**config.mk**
```make
export PLATFORM = ihp-sg13g2
export DESIGN_NAME = dmem_arbiter
export DESIGN_NICKNAME = d
export VERILOG_FILES = /design/src/rtl/dmem_arbiter.sv
export SDC_FILE = /design/constraint.sdc
export NUM_CORES = 1
export LEC_CHECK = 0
export BUFFER_PORTS_ARGS = -buffer_cell sg13g2_buf_2
export CAP_MARGIN = 20
export CORE_MARGIN = 30
export CORE_UTILIZATION = 35
export CTS_CLUSTER_DIAMETER = 40
export DETAILED_ROUTE_END_ITERATION = 10
export MAX_ROUTING_LAYER = Metal4
export PLACE_DENSITY = 0.8
export SLEW_MARGIN = 30
export SYNTH_ARGS = -nofsm -noshare
export SYNTH_HDL_FRONTEND = slang
export SYNTH_SLANG_ARGS = --single-unit
```
**constraint.sdc**
```tcl
create_clock -name clock -period 1.1 [get_ports clock]
set_input_delay 0.22 -clock clock [delete_from_list [all_inputs] [get_ports clock]]
set_output_delay 0.22 -clock clock [all_outputs]
set_load 0.03 [all_outputs]
```
**src/rtl/dmem_arbiter.sv**
```systemverilog
// Arbitrates the single-port DMEM between the pipeline memory stage (core) and an
// external requester, with a starvation counter that forces one external grant.
module dmem_arbiter #(
  parameter int DMEM_ADDR_WIDTH = 12,
  parameter int DMEM_WORD_WIDTH = 16,
  parameter int STARVE_LIMIT    = 4,
  parameter int CNT_WIDTH       = 4
) (
  input  logic                       clock,
  input  logic                       reset,
  input  logic                       in_core_load,
  input  logic                       in_core_store,
  input  logic [DMEM_ADDR_WIDTH-1:0] in_core_addr,
  input  logic [DMEM_WORD_WIDTH-1:0] in_core_wr_word,
  output logic                       out_core_stall,
  input  logic                       in_ext_req,
  input  logic                       in_ext_we,
  input  logic [DMEM_ADDR_WIDTH-1:0] in_ext_addr,
  input  logic [DMEM_WORD_WIDTH-1:0] in_ext_wr_word,
  output logic                       out_ext_ack,
  output logic                       out_ext_rd_valid,
  output logic [DMEM_WORD_WIDTH-1:0] out_ext_rd_word,
  input  logic [DMEM_WORD_WIDTH-1:0] in_mem_rd_word,
  output logic [DMEM_ADDR_WIDTH-1:0] out_mem_addr,
  output logic [DMEM_WORD_WIDTH-1:0] out_mem_wr_word,
  output logic                       out_mem_write_en,
  output logic                       out_dbg_state,
  output logic [CNT_WIDTH-1:0]       out_dbg_wait_cnt
);

  // Ext handshake: the requester holds in_ext_req/we/addr/wr_word stable until it
  // sees out_ext_ack high in a cycle; that cycle is the transfer. It may drop or
  // change the request in the following cycle.

  typedef enum logic {ST_CORE = 1'b0, ST_FORCE = 1'b1} state_t;

  localparam logic [CNT_WIDTH-1:0] LIMIT    = CNT_WIDTH'(STARVE_LIMIT);
  localparam logic [CNT_WIDTH-1:0] LIMIT_M1 = CNT_WIDTH'(STARVE_LIMIT - 1);

  state_t               state_q, state_d;
  logic [CNT_WIDTH-1:0] wait_cnt_q, wait_cnt_d;
  logic                 rd_pending_q, rd_pending_d;
  logic                 core_req, core_grant, ext_grant;

  always_comb begin
    core_req   = in_core_load | in_core_store;
    core_grant = 1'b0;
    ext_grant  = 1'b0;
    case (state_q)
      ST_FORCE: begin
        ext_grant  = in_ext_req;
        core_grant = core_req && !in_ext_req;
      end
      default: begin
        core_grant = core_req;
        ext_grant  = !core_req && in_ext_req;
      end
    endcase
  end

  always_comb begin
    state_d = state_q;
    case (state_q)
      ST_CORE:  if (in_ext_req && !ext_grant && wait_cnt_q == LIMIT_M1) state_d = ST_FORCE;
      ST_FORCE: if (ext_grant || !in_ext_req) state_d = ST_CORE;
      default:  state_d = ST_CORE;
    endcase

    // Counts losing cycles of a pending ext request, saturating at the limit.
    wait_cnt_d = wait_cnt_q;
    if (!in_ext_req || ext_grant) begin
      wait_cnt_d = '0;
    end else if (wait_cnt_q != LIMIT) begin
      wait_cnt_d = wait_cnt_q + CNT_WIDTH'(1);
    end

    rd_pending_d = ext_grant && !in_ext_we;
  end

  always_comb begin
    out_mem_addr     = '0;
    out_mem_wr_word  = '0;
    out_mem_write_en = 1'b0;
    if (core_grant) begin
      out_mem_addr     = in_core_addr;
      out_mem_wr_word  = in_core_wr_word;
      out_mem_write_en = in_core_store;
    end else if (ext_grant) begin
      out_mem_addr     = in_ext_addr;
      out_mem_wr_word  = in_ext_wr_word;
      out_mem_write_en = in_ext_we;
    end
  end

  always_ff @(posedge clock or posedge reset) begin
    if (reset) begin
      state_q      <= ST_CORE;
      wait_cnt_q   <= '0;
      rd_pending_q <= 1'b0;
    end else begin
      state_q      <= state_d;
      wait_cnt_q   <= wait_cnt_d;
      rd_pending_q <= rd_pending_d;
    end
  end

  assign out_core_stall   = core_req && !core_grant;
  assign out_ext_ack      = ext_grant;
  assign out_ext_rd_valid = rd_pending_q;
  assign out_ext_rd_word  = rd_pending_q ? in_mem_rd_word : '0;
  assign out_dbg_state    = state_q;
  assign out_dbg_wait_cnt = wait_cnt_q;

endmodule

```
## After elaboration in Yosys (flattened, before gate mapping)

Cells that the tools add are included.

| storage, ports and cells | value |
|---|---|
| bits in registers | 6 |
| input bits | 78 |
| output and inout port bits | 53 |
| logic and storage cells | 35 |

| operators by class | value |
|---|---|
| add/subtract/negate cells | 1 |
| eq/ne operators | 2 |
| muxes and demuxes | 14 |
| bitwise logic cells | 2 |
| reductions and logical operators | 13 |

Operators with widths:

| kind | number |
|---|---|
| $mux 16 | 3 |
| $mux 12 | 2 |
| $mux 4 | 2 |
| $logic_and 1x1->1 | 6 |
| $mux 1 | 6 |
| $logic_not 1->1 | 5 |
| $add 4x1->4 const B | 1 |
| $eq 4x2->1 const B | 1 |
| $ne 4x3->1 const B | 1 |
| $pmux 1 s2 | 1 |
| $reduce_bool 2->1 | 1 |
| $logic_or 1x1->1 | 1 |
| $not 1->1 | 1 |
| $or 1x1->1 | 1 |

## Logic depth before layout (Yosys ltp)

Gate-level depths: netlist (run 1).

| depth | value |
|---|---|
| word-level depth | 9 |
| depth in mapped cells | 6 |
| gate-level depth less buffers | 3 |

## Worst setup path after synthesis (run 1)

No wires, ideal clock.

| timing path | value |
|---|---|
| path kind | register to output |
| start | reg state_q (netlist: out_dbg_state) |
| end | out out_mem_addr[0] |
| arrival time | 818 ps |
| data required time | 880 ps |
| slack | 62 ps |
| cell stages (with the launch flop) | 6 |
| path buffers | 2 |
| cell sequence | dfrbpq_1 -> nand2_2 -> nand2b_2 -> buf_8 -> buf_16 -> mux2_1 |

| between the ends | value |
|---|---|
| cells in the longest elaborated chain, start to end | 3 |
| elaborated cells on any way between the ends | 4 |
| classes of those cells | mux: 4 |

Ends and longest elaborated chain:

| element | RTL line | source |
|---|---|---|
| start: declaration | 40 | `state_t state_q, state_d;` |
| start signal: assignment | 101 | `state_q <= state_d;` |
| $mux 1 | 49 | `case (state_q)` |
| $mux 12 | 88 | `end else if (ext_grant) begin` |
| $mux 12 (*) | 84 | `if (core_grant) begin` |
| end: declaration | 24 | `output logic [DMEM_ADDR_WIDTH-1:0] out_mem_addr,` |

Mark *: on every way between the ends. The rest lies on a longest branch, timed or not.

## Final worst setup path (run 1)

| timing path | value |
|---|---|
| start | in in_core_store |
| end | out out_mem_wr_word[6] |

| between the ends | value |
|---|---|
| cells in the longest elaborated chain, start to end | 6 |
| elaborated cells on any way between the ends | 8 |
| classes of those cells | mux: 4; bitwise: 1; reduce/logical: 3 |

Ends and longest elaborated chain:

| element | RTL line | source |
|---|---|---|
| start: declaration | 12 | `input logic in_core_store,` |
| $or 1x1->1 (*) | 46 | `core_req = in_core_load \| in_core_store;` |
| $logic_not 1->1 | 56 | `ext_grant = !core_req && in_ext_req;` |
| $logic_and 1x1->1 | 56 |  |
| $mux 1 | 49 |  |
| $mux 16 | 88 |  |
| $mux 16 (*) | 84 |  |
| end: declaration | 25 | `output logic [DMEM_WORD_WIDTH-1:0] out_mem_wr_word,` |

Marks and branches as above.

==> impl.org, run 1 <==
** Global routing
- The first global-routing pass estimated 10.6 mm of wire.
- Entering global routing, the biggest net connects 9 pins.
- The global routing stage identified its most utilized layer as Metal2.
- In the global route stage, Metal2 resource usage came out at 0.185.
- The total overflow left after global routing is 0.
- The number of antenna violations at the first check in global routing was 0.
- In the global route stage, Metal4 resource usage came out at 0.
- Metal3 usage in global routing :: 0.0830
- Global router's overall resource usage :: 0.0887
- Via count of the first global-routing pass :: 1179

** Floorplan
- In this run the horizontal extent of the chip is 128 microns.
- Chip Height :: 128 microns
- Row cnt :: 17
- Total Die Area :: 16300 sq um
- Pin placement for this block handled 131 I/O pins.
- In this run the standard cell core region covers 4320 sq um.
- Tap insertion was completed with 0 tapcells.
- For this configuration, the core starts out at a cell density of 0.371.

** Route
- For this block, wires on Metal2 add up to 5.45 mm.
- DRC errors left :: 0
- The routed design has 8.63 mm of wire.
- Number of search-and-repair iterations in the first detailed-routing pass :: 4
- In this run, the number of DRC markers left after iteration 0 of detailed routing was 37.
- Detailed-route wire length per cell :: 33.1 microns
- Vias :: 1255
- Detailed routing placed a total of 60 microns of wire on Metal4.
- Summed over all nets, wire length on Metal3 after detailed routing comes to 3.12 mm.
- The detail route stage leaves a number of antenna-violating nets equal to 0.
- Vias per cell :: 4.81

** Timing
- Worst-case headroom to the max-slew limit :: 0.936
- The max-slew violation total from the final report is 0.
- For the pin with the worst max-slew slack, the measured transition is 0.160 ns.
- Worst clock skew on the final layout :: 0.00133 ns
- Setup repair after global routing could not meet its margin everywhere.
- The number of max-fanout violations in the final report was 0.
- Final hold violation count :: 0
- Final Hold Slack :: 0.207 ns
- Top achievable clock speed :: 910 MHz
- Setup violations remaining at the end of the flow were counted as 0.
- Of the available clock period, the critical path in the final layout requires 0.999.
- Final worst path period need :: 1.10 ns

** Clocking
- Hold buffer count at cts :: 0
- Max H-tree Level :: 1
- Latest clock arrival within the worst-skew pair :: 0.14 ns
- Number of CTS-inserted buffers :: 3
- The clock passes through at most 2 buffers.
- After clock tree synthesis, the clock-pin slew on the worst setup and hold paths is 0.04 ns.
- For this design, the sink count on the clock tree is 6.
- TritonCTS clock tree :: built
- CTS root buffer :: sg13g2_buf_2

** Critical path
- STA classifies the critical path endpoint as an output pin.
- Kind of start point of the critical path :: input port
- Most Frequent Cell on Critical Path :: sg13g2_buf_8
- STA puts the critical path data arrival time at 0.88 ns.
- The critical path in this run is classified as in -> out.
- Worst path required time :: 0.88 ns
- Slowest stage delay, CP :: 0.16 ns
- Slack of the worst reg-to-reg path :: 0.39 ns
- Cell with the largest stage delay on the worst path :: sg13g2_mux2_1
- In this run the critical register-to-register path is captured at out_dbg_wait_cnt[1]$_DFFE_PP0P_.
- The critical path goes through buf_2, nor2_2, nand2b_2, buf_8, buf_8, mux2_1, buf_4.
- Of all nets on the critical path, the largest fanout is 6.
- The worst register-to-register path has a depth of 5.
- Launching point of the worst reg2reg path :: out_dbg_state$_DFF_PP0_

** Synthesis
- The cell area that synthesis handed to floorplanning was 1600 sq um.
- Synthesis produced a netlist with a net count of 190.
- Per-instance average area after synthesis :: 14.3 sq um
- Of the post-synthesis cell area, the dominant cell type holds 0.317.
- For this run, the number of Yosys warnings is 1.
- Ranked by total cell area, the synthesized netlist is headed by sg13g2_mux2_1, sg13g2_and2_1, sg13g2_dfrbpq_1, sg13g2_buf_16, sg13g2_nor2_1.
- Share of the yosys chip area belonging to registers :: 0.183
- Synthesis produced 112 cells.
- Cell variety after synth :: 21
- sg13g2_mux2_1 takes more of the synthesized area than any other cell.
- Count of state elements after synthesis :: 6

** Placed design
- Post-DP HPWL :: 7.57 mm
- Routability-driven placement finished with a final weighted congestion of 0.760.
- Port buffering added 130 buffers.
- Post-DP Area :: 2800 sq um

** Cells and area
- The finished cells cover 3130 sq um.
- At the end of the flow, the number of nets in the layout was 341.
- Area growth syn-to-layout :: 95.5%
- The repair_antennas step left the layout with diodes totalling 0.
- Fraction of layout cells with a size suffix above 1 :: 0.571

** Min path
- Hold worst-path end :: out_ext_rd_valid$_DFF_PP0_
- Counting instances, the worst hold path has a depth of 2.
- The path class of the tightest hold or removal check is in -> reg.
- The startpoint identified for the worst hold timing path is in_ext_we.

** Outcome
- Outcome :: complete, no violations

** Power and ir drop
- Dividing total power by cell area gives a power density of 293 nW/um^2.
- For this design the static power due to leakage is 0.105 uW.
- Worst ir drop on vdd :: 0.00450 V

** Run
- Max-cap violations in this run came to 0.
[power by group]
part	switching [uW]	total, uW	internal, uW
sequential	6.57	312	305
combinational	229	503	275
clock	48.4	102	53.5
[worst max-delay path, delay by kind of cell]
kind,cells,cell delay [ns]
muxes,1,0.16
buffers and inverters,4,0.33
and+or+nand+nor,2,0.15
[repair_timing]
item                                    4_1_cts  5_1_grt
resized for setup                             6       37
setup buffers                                 0        2
gates cloned                                  0        0
endpoints found under the setup margin       22       28
pin swaps                                     0        1
[state kept, by name (all words and copies together), names as in the netlist]
signal            count
out_dbg_wait_cnt      4
out_dbg_state         1
out_ext_rd_valid      1
[cell usage in the layout (no fill, tap or decap), drive strengths merged]
cell / netlist / routed
and2: 44 / 44
nand2b: 3 / 3
xor2: 1 / 1
inv: 3 / 3
nand2: 4 / 4
nor3: 2 / 2
xnor2: 2 / 2
nor2: 6 / 6
nand3: 2 / 2
nor4: 1 / 1
o21ai: 1 / 1
buf: 8 / 157
dfrbpq: 6 / 6
nor2b: 1 / 1
mux2: 28 / 28
[cells by family (layout without fill, tap and decap cells)]
group / after synthesis / in the layout / synth area share
xor gates and xnor gates: 3 / 3 / 0.0272
and+or+nand+nor: 63 / 63 / 0.358
AOI/OAI and AO/OA: 1 / 1 / 0.00566
muxes: 28 / 28 / 0.317
buffers and inverters: 11 / 160 / 0.109
DFF: 6 / 6 / 0.183
[cell type report]
cell class	count	area, sq um
Timing Repair Buffer	154	1660
Clock buffer	3	27.2
Sequential cell	6	296
Inverter	3	16.3
Fill cell	222	1190
Multi-Input combinational cell	95	1130
[routing by layer]
layer | share of wire | vias to the layer above
Metal2 | 0.63 | 570
Metal4 | 0.0070 | 0
Metal1 | - | 667
Metal5 | 0 | -
Metal3 | 0.36 | 18
[Yosys cell counts]
library cell and n:
sg13g2_and2_1 44, sg13g2_mux2_1 28, sg13g2_dfrbpq_1 6, sg13g2_nor2_1 5
sg13g2_buf_1 4, sg13g2_inv_1 3, sg13g2_nand2_1 3, sg13g2_buf_16 2
sg13g2_nand2b_2 2, sg13g2_nand3_1 2, sg13g2_nor3_1 2, sg13g2_xnor2_1 2
sg13g2_buf_4 1, sg13g2_buf_8 1, sg13g2_nand2_2 1, sg13g2_nand2b_1 1
sg13g2_nor2_2 1, sg13g2_nor2b_1 1, sg13g2_nor4_1 1, sg13g2_o21ai_1 1
sg13g2_xor2_1 1
[worst max path at each step]
stage	slack (ns)	endpoint	cells after the start	startpoint
2_1_floorplan	0.06	out_mem_addr[0]	5	out_dbg_state$_DFF_PP0_
3_3_place_gp	-0.06	out_mem_addr[2]	6	in_core_store
3_5_place_dp	-0.09	out_mem_addr[1]	6	in_core_store
4_1_cts	-0.02	out_mem_wr_word[9]	5	out_dbg_state$_DFF_PP0_
5_1_grt	-0.04	out_mem_wr_word[6]	6	out_dbg_state$_DFF_PP0_
6_report	0.002	out_mem_wr_word[6]	7	in_core_store
[through the flow]
step | utilization | power, uW | TNS [ns] | cells | setup WS [ns]
after floorplan | - | 561 | 0 | 112 | 0.0621
after global placement | 0.648 | 739 | -0.497 | 256 | -0.0591
after detailed placement | 0.648 | 744 | -0.645 | 256 | -0.0852
after CTS | 0.659 | 850 | -0.135 | 259 | -0.0184
after global routing | 0.725 | 952 | -0.711 | 261 | -0.0440
final | 0.725 | 917 | 0 | 261 | 0.00165
Power figures use the tool's default switching activity.
==> run 2: changes to the inputs <==
--- a/config.mk
+++ b/config.mk
@@ -15,3 +15,2 @@
 export PLACE_DENSITY = 0.8
-export SLEW_MARGIN = 30
 export SYNTH_ARGS = -nofsm -noshare
==> constraint.sdc (replaced) <==
create_clock -name clock -period 1.1 [get_ports clock]
set_input_delay 0.165 -clock clock [delete_from_list [all_inputs] [get_ports clock]]
set_output_delay 0.165 -clock clock [all_outputs]
set_load 0.03 [all_outputs]
==> run 2 against run 1 <==
Effect of this change: the run now ends with setup timing unresolved; clock power hardly changed; final cell count is 3.8% lower; die area is the same; worst hold slack got worse by 0.057 ns; worst setup slack got worse by 0.0083 ns; clock skew rose by 0.0013 ns; sequential share of layout area is 0.17 points lower; sequential cell count unchanged; core utilization up 1.3 points; via count shrank 1.1%; global-route usage down 0.087 points; critical endpoint is now out_mem_addr[4]; largest power group unchanged; highest routed layer unchanged.
==> impl.org, run 2 (synthesis results as in run 1) <==
** Placed design
- Count of input and output buffers :: 130 (unchanged)
- Weighted congestion at the end of routability-driven global placement :: 0.765 (+0.66%)
- Post-DP HPWL :: 7.34 mm (-3.1%)

** Global routing
- Overflow left after global routing :: 0 (unchanged)
- The number of global-route vias before repair came to 1230 (+4.3%).
- Number of antenna violations at the first check in global routing :: 0 (unchanged)
- Global router's overall resource usage :: 0.0878 (-0.000870)
- Pin count of the biggest net entering global routing :: 9 (unchanged)
- The first-pass GRT wire length came to 10.5 mm (-0.47%).

** Cells and area
- The flip-flop count of the largest register after layout is 4 (unchanged).
- Number of antenna diodes :: 0 (unchanged)
- Most used cells in the layout excluding fill and tap cells :: sg13g2_buf_2, sg13g2_and2_1, sg13g2_buf_8
- The number of nets in the layout is 331 (-2.9%).
- Fraction of layout cells with a size suffix above 1 :: 0.566 (-0.00514)
- Most common cell after layout, fill and taps aside :: sg13g2_buf_2
- Area growth syn-to-layout :: 99.0%

** Route
- Antenna Nets Post-Route :: 0 (unchanged)
- Total wire length :: 8.53 mm (-1.2%)
- Starting DRT DRC Count :: 65 (+76%)
- The detailed-route vias per instance came to 4.94 (+2.8%).
- Vias :: 1241 (-1.1%)
- Detailed-route wire length per cell :: 34.0 microns (+2.7%)
- Number of search-and-repair iterations in the first detailed-routing pass :: 4 (unchanged)
- The number of DRC violations after detailed routing was 0 (unchanged).

** Min path
- The worst hold path begins at in_ext_we.
- Count of cells along the worst hold path :: 2 (unchanged)
- The path class of the tightest hold or removal check is in -> reg.

** Clocking
- TritonCTS clock tree :: built
- Latest clock arrival within the worst-skew pair :: 0.14 ns (about the same)
- The clock-pin slew of the registers on the worst-case setup and hold paths was 0.04 ns (about the same).
- Clock Sinks :: 6 (unchanged)
- The number of H-tree levels came to 1 (unchanged).
- CTS root buffer :: sg13g2_buf_2
- The total CTS buffers came to 3 (unchanged).
- Deepest clock path buffer count :: 2 (unchanged)

** Timing
- The hold slack was 0.151 ns (-0.0566 ns).
- Setup repair after global routing could not meet its margin everywhere.
- The headroom to the max-slew limit came to 0.934 (-0.00222).
- Setup TNS :: -0.0144 ns (-0.0144 ns)
- The max-slew violation total from the final report came to 0 (unchanged).
- The number of max-fanout violations in the final report is 0 (unchanged).
- The number of endpoints with negative hold slack in the final report came to 0 (unchanged).
- Final worst path period need :: 1.11 ns (+0.00830 ns)
- The largest clock skew in the final design was 0.00264 ns (+0.00130 ns).
- Number of setup violations in the final report :: 5 (+5)
- The slew at the pin closest to its max-slew limit came to 0.166 ns (+0.00557 ns).
- Post-route worst setup slack :: -0.00665 ns (-0.00830 ns)
- Top achievable clock speed :: 904 MHz (-0.75%)
- The final cycle utilization of the critical path came to 1.01 (+0.00754).

** Floorplan
- Total Die Area :: 16300 sq um (unchanged)
- The number of placement rows is 17 (unchanged).
- Die outline width :: 128 microns (unchanged)
- Effective utilization at floorplan :: 0.371 (unchanged)
- Core footprint :: 4320 sq um (unchanged)
- I/O pin count :: 131 (unchanged)
- The number of well-tap cells placed came to 0 (unchanged).
- Chip Height :: 128 microns (unchanged)

** Critical path
- The cell that appears most often on the critical path is sg13g2_buf_8.
- Grouping stages by cell kind, the critical path spends the most delay in buffers and inverters.
- The maximum fanout along the worst path came to 8 (+2).
- Critical Setup Path Class :: reg -> out
- Critical Path Source :: out_dbg_state$_DFF_PP0_
- The data arrival at the endpoint of the critical path was 0.94 ns (+0.06 ns).
- The worst setup path is captured at an output pin.
- The worst reg-to-reg path cell count came to 3 (-2).
- Number of buffers and inverters on the critical path :: 2 (-2)
- The depth of the critical timing path with buffers and inverters included came to 5 (-2).
- STA classifies the critical path startpoint as a register.
- Cell with the largest stage delay on the worst path :: sg13g2_dfrbpq_2
- Walking the worst path, the cells encountered are nand2_2, nand2b_2, buf_8, mux2_1, buf_8.
- Launching point of the worst reg2reg path :: out_dbg_state$_DFF_PP0_
- Slowest stage delay, CP :: 0.20 ns (+0.04 ns)
- The setup slack on the worst flop-to-flop path was 0.46 ns (+0.07 ns).
- Reg2Reg Capture Point :: out_dbg_state$_DFF_PP0_
- Capturing instance or port of the critical path :: out_mem_addr[4]
- Worst path required time :: 0.94 ns (+0.06 ns)

** Run
- The max-capacitance violation count is 0 (unchanged).

** Power and ir drop
- Power density relative to cell area :: 302 nW/um^2 (+3.2%)
- Worst ir drop on vdd :: 0.00484 V (+7.4%)
- Leakage power of the design :: 0.107 uW (+1.9%)

** Outcome
- Violations in the final reports :: setup timing
- The run finished, with violations left.
-- run 2: where the power goes --
part	switching [uW]	internal, uW
sequential	6.54	306
combinational	237	314
clock	47.2	53.5
total	291	673
-- run 2: worst min-delay path by stage --
stage	slack (ns)	endpoint
finish	0.15	out_ext_rd_valid$_DFF_PP0_
global placement	0.29	out_dbg_state$_DFF_PP0_
floorplan	0.22	out_ext_rd_valid$_DFF_PP0_
detailed placement	0.29	out_dbg_state$_DFF_PP0_
CTS	0.15	out_ext_rd_valid$_DFF_PP0_
global route	0.15	out_ext_rd_valid$_DFF_PP0_
-- run 2: stage by stage --
step                      setup slack [ns]  std cells  utilization  area [sq um]  power, uW
after floorplan                      0.117        112            -          1600        561
final                             -0.00665        251        0.738          3190        963
after global routing               -0.0798        251        0.738          3190        999
after CTS                          0.00232        250        0.673          2900        878
after global placement              0.0149        245        0.631          2720        733
after detailed placement           0.00895        245        0.631          2720        738
-- run 2: worst reg2reg max path, stage delays in order (launching register included) --
cell,delay (ns)
sg13g2_dfrbpq_2,0.20
sg13g2_nor2b_1,0.07
sg13g2_nand2b_2,0.10
sg13g2_nor4_1,0.13
-- run 2: what timing repair did --
item,in CTS,in global routing
setup buffers,2,1
gates resized for setup,20,38
pin swaps,1,0
gates cloned,0,0
setup endpoints to repair,23,28
hold buffers,0,0
-- run 2: routing by layer --
metal   GRT usage  part of all wire  routed length [microns]
Metal2      0.179              0.63                     5360
Metal3     0.0852              0.36                     3100
Metal4          0            0.0077                       66
Metal5          -                 0                        0
-- run 2: cell type report --
type | count | area [sq um]
fill | 209 | 1130
sequential | 6 | 296
clock buffer | 3 | 27.2
multi-input combinational | 95 | 1130
inverter | 3 | 16.3
timing repair buffer | 144 | 1710
==> run 3: changes to the inputs <==
TNS_END_PERCENT = 1   (was not set)
==> run 3 against run 2 <==
Effect of this change: the run now ends clean; global-route usage hardly changed; core utilization is 1.0 points lower; power down 1.4%; non-clock buffer count is the same; die area unchanged; clock power about the same; worst setup slack gained 0.012 ns; register-to-register slack barely moved; largest power group unchanged.
==> impl.org, run 3 (synthesis results as in run 1) <==
** Cells and area
- Leaving out fill and tap cells, the most frequent cell in the layout is sg13g2_buf_2.
- Number of antenna diodes :: 0 (unchanged)
- In the layout the commonest cells are sg13g2_buf_2, sg13g2_and2_1, sg13g2_mux2_1.
- Final standard cell utilization of the core :: 0.728 (-0.0101)
- The flip-flop count of the largest register after layout is 4 (unchanged).
- Fraction of layout cells with a size suffix above 1 :: 0.566 (unchanged)
- Final-layout fill cell count :: 218 (+4.3%)
- The number of nets in the layout came to 331 (unchanged).
- The area growth from synthesis to layout is 96.3%.

** Global routing
- Overflow left after global routing :: 0 (unchanged)
- Global-route wire length before repair :: 10.5 mm (-0.14%)
- Via count of the first global-routing pass :: 1226 (-0.33%)
- Pin count of the biggest net entering global routing :: 9 (unchanged)
- Global router's overall resource usage :: 0.0875 (-0.000261)
- Number of antenna violations at the first check in global routing :: 0 (unchanged)

** Route
- Vias per cell :: 4.94 (-0.16%)
- The number of DRC violations after detailed routing was 0 (unchanged).
- Metal3 layer wire length in the routed design :: 3.14 mm (+1.5%)
- WL Metal2 :: 5.29 mm (-1.4%)
- Antenna Nets Post-Route :: 0 (unchanged)
- The Metal4 wirelength from detailed routing is 22 microns (-67%).
- The first-iteration detailed-routing DRC count was 62 (-4.6%).
- The vias after detailed routing is 1239 (-0.16%).
- Total wire length :: 8.45 mm (-0.86%)
- The post-detailed-route wirelength per cell came to 33.7 microns (-0.86%).
- Number of search-and-repair iterations in the first detailed-routing pass :: 4 (unchanged)

** Floorplan
- The floorplan die area came to 16300 sq um (unchanged).
- Row cnt :: 17 (unchanged)
- Core footprint :: 4320 sq um (unchanged)
- The starting utilization of the core area was 0.371 (unchanged).
- Num tapcells :: 0 (unchanged)
- The top-level port count is 131 (unchanged).
- The height of the chip is 128 microns (unchanged).
- The die span in x came to 128 microns (unchanged).

** Clocking
- CTS root buffer :: sg13g2_buf_2
- The maximum clock insertion buffer count came to 2 (unchanged).
- TritonCTS built the clock tree.
- The CTS sink count is 6 (unchanged).
- The number of H-tree levels is 1 (unchanged).
- Hold buffer count at cts :: 0 (unchanged)
- Post-CTS clock slew at the launch and capture registers of the worst setup and hold paths :: 0.04 ns (about the same)
- The clock latency on the worst-skew pair came to 0.14 ns (about the same).
- Number of CTS-inserted buffers :: 3 (unchanged)

** Critical path
- Kind of start point of the critical path :: register
- Type of element capturing the critical path :: output pin
- Cells on worst reg2reg path :: 3 (unchanged)
- The setup slack on the worst flop-to-flop path was 0.46 ns (about the same).
- The worst register-to-register path ends at out_dbg_state$_DFF_PP0_.
- The critical path in this run is classified as reg -> out.
- Largest fanout of any net on the critical path :: 8 (unchanged)
- The required time of the critical path came to 0.94 ns (about the same).
- The worst register-to-register path begins at out_dbg_state$_DFF_PP0_.
- Arrival time at the worst endpoint :: 0.93 ns (about the same)

** Timing
- Number of setup violations in the final report :: 0 (-5)
- Setup repair after global routing could not meet its margin everywhere.
- Final worst path period need :: 1.09 ns (-0.0125 ns)
- Top achievable clock speed :: 914 MHz (+1.1%)
- Worst clock skew on the final layout :: 0.00264 ns (unchanged)
- The number of max-fanout violations in the final report was 0 (unchanged).
- The final worst setup slack is 0.00584 ns (+0.0125 ns).
- Number of pins exceeding their max-slew limit in the final report :: 0 (unchanged)
- Final critical-path share of the clock period :: 0.995 (-0.0114)
- Final hold violation count :: 0 (unchanged)
- Pin slew with the least headroom to its limit :: 0.166 ns (unchanged)
- The headroom to the max-slew limit came to 0.934 (unchanged).

** Placed design
- The final HPWL from detailed placement is 7.34 mm (unchanged).
- The weighted congestion reported at the end of routability-driven placement came to 0.765 (unchanged).
- The total of buffers placed on input and output ports was 130 (unchanged).
- The worst setup timing slack at the placement stage was 0.00895 ns (unchanged).

** Min path
- Worst hold path type :: in -> reg
- The worst hold path depth was 2 (unchanged).
- In this run the most critical hold path is launched from in_ext_we.
- The worst hold path terminates at out_ext_rd_valid$_DFF_PP0_.

** Power and ir drop
- The total power density per cell area came to 302 nW/um^2 (about the same).
- Worst ir drop on vdd :: 0.00468 V (-3.1%)
- The total leakage power is 0.107 uW (about the same).

** Outcome
- The run finished with clean final reports.

** Run
- Reported max-cap violation count :: 0 (unchanged)
## run 3: per-stage QoR
step / instances / instance area (sq um) / hold WS (ns) / setup TNS (ns) / power, uW
2_1_floorplan: 112 / 1600 / 0.221 / 0 / 561
3_3_place_gp: 245 / 2720 / 0.292 / 0 / 733
3_5_place_dp: 245 / 2720 / 0.291 / 0 / 738
4_1_cts: 250 / 2860 / 0.152 / 0 / 865
5_1_grt: 251 / 3140 / 0.154 / -0.898 / 984
6_report: 251 / 3140 / 0.152 / 0 / 950
## run 3: layout make-up
type                            instances  area, sq um  area share
Clock buffer                            3         27.2     0.00866
Inverter                                3         16.3     0.00519
Sequential cell                         6          296      0.0941
Timing Repair Buffer                  144         1670       0.531
Multi-Input combinational cell         95         1130       0.361
## run 3: repair_timing
item	4_1_cts	5_1_grt
pin swaps	1	0
resized for setup	15	37
endpoints found under the setup margin	23	28
setup buffers	2	1
## run 3: worst max-delay path by stage
| stage | start | endpoint | cells past startpoint |
|---|---|---|---|
| global route | out_dbg_state$_DFF_PP0_ | out_mem_addr[4] | 5 |
| CTS | out_dbg_state$_DFF_PP0_ | out_mem_addr[4] | 5 |
| floorplan | out_dbg_state$_DFF_PP0_ | out_mem_addr[0] | 5 |
| detailed placement | in_core_store | out_mem_addr[4] | 6 |
| global placement | in_core_store | out_mem_addr[4] | 6 |
| finish | out_dbg_state$_DFF_PP0_ | out_mem_addr[4] | 5 |
## run 3: where the power goes
part           switching [uW]  internal, uW  total (uW)
registers                6.53           306         312
logic                     234           303         537
clock network            47.2          53.5         101
total                     288           662         950
## run 3: metal layers
metal,vias to the layer above,global-route usage,share of wire
Metal1,648,-,-
Metal2,584,0.178,0.63
Metal3,7,0.0850,0.37
Metal4,0,0,0.0026
Metal5,-,-,0
## run 3: critical path, stage by stage, from the launching register on
cell	delay [ns]
sg13g2_dfrbpq_2	0.21
sg13g2_nand2_2	0.07
sg13g2_nand2b_2	0.11
sg13g2_buf_8	0.12
sg13g2_mux2_1	0.19
sg13g2_buf_8	0.10
